## src/rtl/sw_pkg.sv

```systemverilog
// Shared encodings for the stopwatch control unit: FSM state codes and
// button bit positions within PSW.
package sw_pkg;

  localparam logic [1:0] ST_IDLE = 2'b00;
  localparam logic [1:0] ST_RUN  = 2'b01;
  localparam logic [1:0] ST_STOP = 2'b10;
  localparam logic [1:0] ST_LAP  = 2'b11;

  localparam int BTN_START = 3;
  localparam int BTN_STOP  = 2;
  localparam int BTN_CLR   = 1;
  localparam int BTN_LAP   = 0;

  // The count advances in both RUN and LAP; LAP only freezes the display.
  function automatic logic is_active(input logic [1:0] st);
    return (st == ST_RUN) || (st == ST_LAP);
  endfunction

endpackage

```

## src/rtl/sw_debounce.sv

```systemverilog
// One push button: 2-FF synchroniser, stable-level debounce counter and a
// single-cycle pulse on each accepted press (debounced 0->1).
module sw_debounce #(
  parameter int DEBOUNCE_CYC = 20
) (
  input  logic clk_i,
  input  logic rst_ni,
  input  logic btn_i,
  output logic press_o
);

  localparam int CW = $clog2(DEBOUNCE_CYC + 1);

  logic          sync1_q;
  logic          sync2_q;
  logic          level_q;
  logic          level_d;
  logic          level_dly_q;
  logic          press_q;
  logic [CW-1:0] cnt_q;
  logic [CW-1:0] cnt_d;

  // Count consecutive mismatch cycles; any agreeing cycle restarts from zero.
  always_comb begin
    cnt_d   = '0;
    level_d = level_q;
    if (sync2_q != level_q) begin
      if (cnt_q == CW'(DEBOUNCE_CYC - 1)) begin
        level_d = sync2_q;
      end else begin
        cnt_d = cnt_q + 1'b1;
      end
    end
  end

  always_ff @(posedge clk_i or negedge rst_ni) begin
    if (!rst_ni) begin
      sync1_q     <= 1'b0;
      sync2_q     <= 1'b0;
      level_q     <= 1'b0;
      level_dly_q <= 1'b0;
      press_q     <= 1'b0;
      cnt_q       <= '0;
    end else begin
      sync1_q     <= btn_i;
      sync2_q     <= sync1_q;
      level_q     <= level_d;
      level_dly_q <= level_q;
      press_q     <= level_q & ~level_dly_q;
      cnt_q       <= cnt_d;
    end
  end

  assign press_o = press_q;

endmodule

```

## src/rtl/sw_ctrl.sv

```systemverilog
// Stopwatch control unit: debounced buttons drive the IDLE/RUN/STOP/LAP FSM,
// which gates the 100 Hz prescaler and emits clear, lap and display controls.
module sw_ctrl
  import sw_pkg::*;
#(
  parameter int DEBOUNCE_CYC = 20,
  parameter int TICK_DIV     = 10,
  parameter int STOP_ON_WRAP = 1
) (
  input  logic       CLK,
  input  logic       RSTn,
  input  logic [3:0] PSW,
  input  logic       wrap_in,
  output logic       tick_en,
  output logic       cnt_clr,
  output logic       lap_latch,
  output logic       disp_lap,
  output logic [1:0] state,
  output logic [7:0] LED
);

  localparam int PW = $clog2(TICK_DIV + 1);
  localparam logic WRAP_STOPS = (STOP_ON_WRAP != 0);

  logic [3:0]    press;
  logic [1:0]    state_q;
  logic [1:0]    state_d;
  logic [PW-1:0] presc_q;
  logic [PW-1:0] presc_d;
  logic          cnt_clr_q;
  logic          cnt_clr_d;
  logic          lap_latch_q;
  logic          lap_latch_d;
  logic          disp_lap_q;
  logic          sticky_q;
  logic          sticky_d;
  logic [7:0]    led_q;
  logic          wrap_hit;

  for (genvar gi = 0; gi < 4; gi++) begin : g_btn
    sw_debounce #(
      .DEBOUNCE_CYC(DEBOUNCE_CYC)
    ) u_debounce (
      .clk_i  (CLK),
      .rst_ni (RSTn),
      .btn_i  (PSW[gi]),
      .press_o(press[gi])
    );
  end

  assign tick_en  = is_active(state_q) && (presc_q == PW'(TICK_DIV - 1));
  assign wrap_hit = wrap_in && tick_en;

  // Each branch tests presses in clear > stop > lap > start order, skipping
  // presses that mean nothing in the current state; wrap pre-empts buttons.
  always_comb begin
    state_d     = state_q;
    cnt_clr_d   = 1'b0;
    lap_latch_d = 1'b0;
    case (state_q)
      ST_IDLE: begin
        if (press[BTN_CLR]) begin
          cnt_clr_d = 1'b1;
        end else if (press[BTN_START]) begin
          state_d = ST_RUN;
        end
      end
      ST_RUN: begin
        if (wrap_hit && WRAP_STOPS) begin
          state_d = ST_STOP;
        end else if (press[BTN_STOP]) begin
          state_d = ST_STOP;
        end else if (press[BTN_LAP]) begin
          state_d     = ST_LAP;
          lap_latch_d = 1'b1;
        end
      end
      ST_LAP: begin
        if (wrap_hit && WRAP_STOPS) begin
          state_d = ST_STOP;
        end else if (press[BTN_STOP]) begin
          state_d = ST_STOP;
        end else if (press[BTN_LAP]) begin
          state_d = ST_RUN;
        end
      end
      ST_STOP: begin
        if (press[BTN_CLR]) begin
          state_d   = ST_IDLE;
          cnt_clr_d = 1'b1;
        end else if (press[BTN_START]) begin
          state_d = ST_RUN;
        end
      end
      default: state_d = ST_IDLE;
    endcase
  end

  // STOP holds the prescaler so a resume keeps the sub-tick phase.
  always_comb begin
    presc_d = presc_q;
    if (is_active(state_q)) begin
      presc_d = (presc_q == PW'(TICK_DIV - 1)) ? '0 : presc_q + 1'b1;
    end else if (state_q == ST_IDLE) begin
      presc_d = '0;
    end
  end

  assign sticky_d = cnt_clr_d ? 1'b0 : (sticky_q | wrap_hit);

  always_ff @(posedge CLK or negedge RSTn) begin
    if (!RSTn) begin
      state_q     <= ST_IDLE;
      presc_q     <= '0;
      cnt_clr_q   <= 1'b0;
      lap_latch_q <= 1'b0;
      disp_lap_q  <= 1'b0;
      sticky_q    <= 1'b0;
      led_q       <= '0;
    end else begin
      state_q     <= state_d;
      presc_q     <= presc_d;
      cnt_clr_q   <= cnt_clr_d;
      lap_latch_q <= lap_latch_d;
      disp_lap_q  <= (state_d == ST_LAP);
      sticky_q    <= sticky_d;
      led_q       <= {4'b0000, sticky_d, (state_d == ST_STOP),
                      (state_d == ST_LAP), is_active(state_d)};
    end
  end

  assign state     = state_q;
  assign cnt_clr   = cnt_clr_q;
  assign lap_latch = lap_latch_q;
  assign disp_lap  = disp_lap_q;
  assign LED       = led_q;

endmodule

```

## config.mk

```make
export PLATFORM = ihp-sg13g2
export DESIGN_NAME = sw_ctrl
export DESIGN_NICKNAME = d
export VERILOG_FILES = /design/src/rtl/sw_pkg.sv /design/src/rtl/sw_debounce.sv /design/src/rtl/sw_ctrl.sv
export SDC_FILE = /design/constraint.sdc
export NUM_CORES = 1
export LEC_CHECK = 0
export CAP_MARGIN = 10
export CORE_MARGIN = 30
export CORE_UTILIZATION = 24
export DETAILED_ROUTE_END_ITERATION = 8
export DONT_BUFFER_PORTS = 1
export GPL_TIMING_DRIVEN = 0
export SYNTH_ARGS = -nofsm -noshare
export SYNTH_HDL_FRONTEND = slang
export SYNTH_HIERARCHICAL = 1
export SYNTH_SLANG_ARGS = --single-unit
```

## constraint.sdc

```tcl
create_clock -name CLK -period 1.3 [get_ports CLK]
set_input_delay 0.065 -clock CLK [delete_from_list [all_inputs] [get_ports CLK]]
set_output_delay 0.065 -clock CLK [all_outputs]
set_load 0.02 [all_outputs]
```

==> impl_metrics.yaml <==
run_status:
  status: "finished, final reports clean"
placement:
  hpwl_um: 3663
  dp_worst_setup_slack_ps: 172.7
  placed_area_um2: 4068
  place_inst: 213
  gp_congestion: 0.4938
  portBuffers: 0
setup_path:
  worstPathArrival_ps: 1080
  reg2regPathDepth: 5
  crit_path_end_kind: "output port"
  cp_max_fo: 8
  crit_type: "register to output port"
  r2r_start: "state[0]$_DFF_PN0_"
  start_kind: "register"
  rrSetupSlack_ps: 160
  r2r_end: "LED[1]$_DFF_PN0_"
  required_ps: 1240
worst_hold_path:
  worstHoldStart: "wrap_in"
  hold_class: "primary input to register"
  holdPathStages: 3
  whs_endpoint: "state[1]$_DFF_PN0_"
floorplan:
  die_x_um: 189.6
  ios: 21
  coreArea_um2: 16590
  die_h_um: 189.6
  tapCellCount: 0
  num_rows: 34
  initial_core_util_pct: 24.29
  dieArea_um2: 35950
power:
  leakage_nw: 775.8
  powerDensity_nw_per_um2: 716.5
  peakVddDrop_mv: 17.51
clock_tree:
  cts.sink_count: 51
  clk_pin_slew_ps: 50
  cts_buffers: 9
  cts_setup_buffers: 0
  insertion_delay_ps: 230
  clockRootBuffer: "buf_4"
  cts_tree: "built"
  cts_htree_levels: 3
  cts_buffer_depth: 2
yosys:
  synth.area.top_cells: "dfrbpq_1 (62%), nand2b_1 (4.1%), nor2_1 (3.4%)"
  ys_ff_latch: 51
  synth_top_area_cell: "dfrbpq_1"
  synth.distinct_cells: 25
  synth-seq-area-share_pct: 61.97
  syn_area_um2: 4032
  ys.warnings.count: 7
  netlist.area_leader.share_pct: 61.97
  avgSynthCellArea_um2: 19.38
  synth_cells: 208
global_route:
  antenna_found_initial: 0
  grt_pass1_wl_um: 8395
  grt_use_total_pct: 2.047
  grt_pass1_vias: 1378
  busiest_layer: "Metal2"
  grt_max_degree: 32
  overflow: 0
  use_metal4_pct: 0
  use_metal3_pct: 3.080
  metal2_usage_pct: 5.362
routing:
  vias: 1422
  dr.pass1.iters: 4
  drt_iter0_markers: 44
  drc: 0
  ant_nets: 0
  routed_wl_um: 5546
  via_per_inst: 5.900
  wl_per_cell_um: 23.01
sta:
  period_needed_ps: 1144
  tns_ps: 0
  fmax_mhz: 873.8
  finalClockSkew_ps: 3.646
  worst_slew_pin_slew_ps: 224.3
  setup_violations: 0
  rsz0062_at_grt: "false"
  layout_setup_ws_ps: 155.5
  drv_fanout: 0
  slew_violations: 0
  period_share_pct: 88.04
  relSlewSlack_pct: 91.06
  hold_viol: 0
final_layout:
  drive_gt1_share_pct: 9.959
  final_common_cell: "dfrbpq_1"
  fillCellCount: 1124
  layout.nets: 245
  layout_common_cells: "dfrbpq_1 (51), nand2b_1 (18), nor2_1 (18), inv_1 (17), buf_1 (16)"
  stdcell_count: 241
  seqCellArea_um2: 2498
  multi_input_area_um2: 1413
  postLayoutCoreUtil_pct: 26.44
  antenna_cells: 0
  final_area_um2: 4387
  area_growth_pct: 8.821
flow_run:
  maxCapViolations: 0
[metrics by stage]
step           hold WS, ps  total power [mW]
6_report             59.81             3.143
5_1_grt              64.68             3.252
4_1_cts              56.13             3.164
3_5_place_dp         97.70             2.544
3_3_place_gp         97.69             2.524
2_1_floorplan        97.23             2.484
[registers in the layout, summed over array words and instances, names as in the netlist, 3 cells and up]
name                          flops
LED                               3
presc_q                           4
g_btn.u_debounce/sync2_q          4
g_btn.u_debounce/level_q          4
g_btn.u_debounce/cnt_q           20
g_btn.u_debounce/press_o          4
g_btn.u_debounce/level_dly_q      4
g_btn.u_debounce/sync1_q          4
[Yosys cell counts, drive strengths merged]
cell type / n
nand2: 16
or3: 1
buf: 7
a21oi: 11
dfrbpq: 51
and2: 5
xor2: 5
nand3b: 3
tielo: 1
nor2: 19
nand3: 10
inv: 12
a21o: 4
or2: 2
nor2b: 8
nand2b: 22
xnor2: 8
a221oi: 5
o21ai: 9
nor3: 5
mux2: 4
[area by class of cell]
class,instances,share of cell area [%]
sequential,51,56.95
multi-input combinational,137,32.22
timing repair buffer,16,3.929
clock buffer,9,2.978
inverter,12,1.489
buffer,7,1.158
tie,4,0.6617
clock inverter,5,0.6203
[worst max-delay path by stage]
stage          slack (ps)  depth (start not counted)          endpoint          startpoint
2_1_floorplan         470                          3  LED[1]$_DFF_PN0_  state[0]$_DFF_PN0_
3_3_place_gp          320                          3  LED[1]$_DFF_PN0_  state[0]$_DFF_PN0_
3_5_place_dp          170                          5  LED[1]$_DFF_PN0_  state[0]$_DFF_PN0_
4_1_cts                60                          4           tick_en  state[0]$_DFF_PN0_
5_1_grt                20                          4           tick_en  state[0]$_DFF_PN0_
6_report              160                          4           tick_en  state[0]$_DFF_PN0_
[cell families after synthesis]
| group | share of synthesized area (%) |
|---|---|
| buffers and inverters | 2.880 |
| AOI/OAI and AO/OA | 7.561 |
| other | 0.1800 |
| xor gates and xnor gates | 4.680 |
| DFF | 61.97 |
| and+or+nand+nor | 20.93 |
| muxes | 1.800 |
[worst max-delay path: stages (launching register included)]
cell and delay, ps:
dfrbpq_1 180, buf_1 160, buf_2 160, nand3b_1 170
nor2_2 170
[metal layers]
layer   wire [µm]  vias to the layer above  part of all wire [%]
Metal1          -                      783                     -
Metal2       3118                      633                    56
Metal3       2415                        6                    44
Metal4         12                        0                  0.22
Metal5          0                        -                     0
[report_power, final]
part           switching [mW]  total [mW]  internal, mW
Combinational           0.138       0.245         0.107
Clock                   0.324       0.591         0.267
Sequential             0.0764        2.31          2.23
Total                   0.538        3.14          2.60
[timing repair]
action,in CTS,in global routing
pin swaps,0,1
hold buffers,6,0
resized for setup,1,1
endpoints found under the hold margin,24,0
setup endpoints to repair,1,1
No activity file was read; power rests on OpenSTA's default activity.
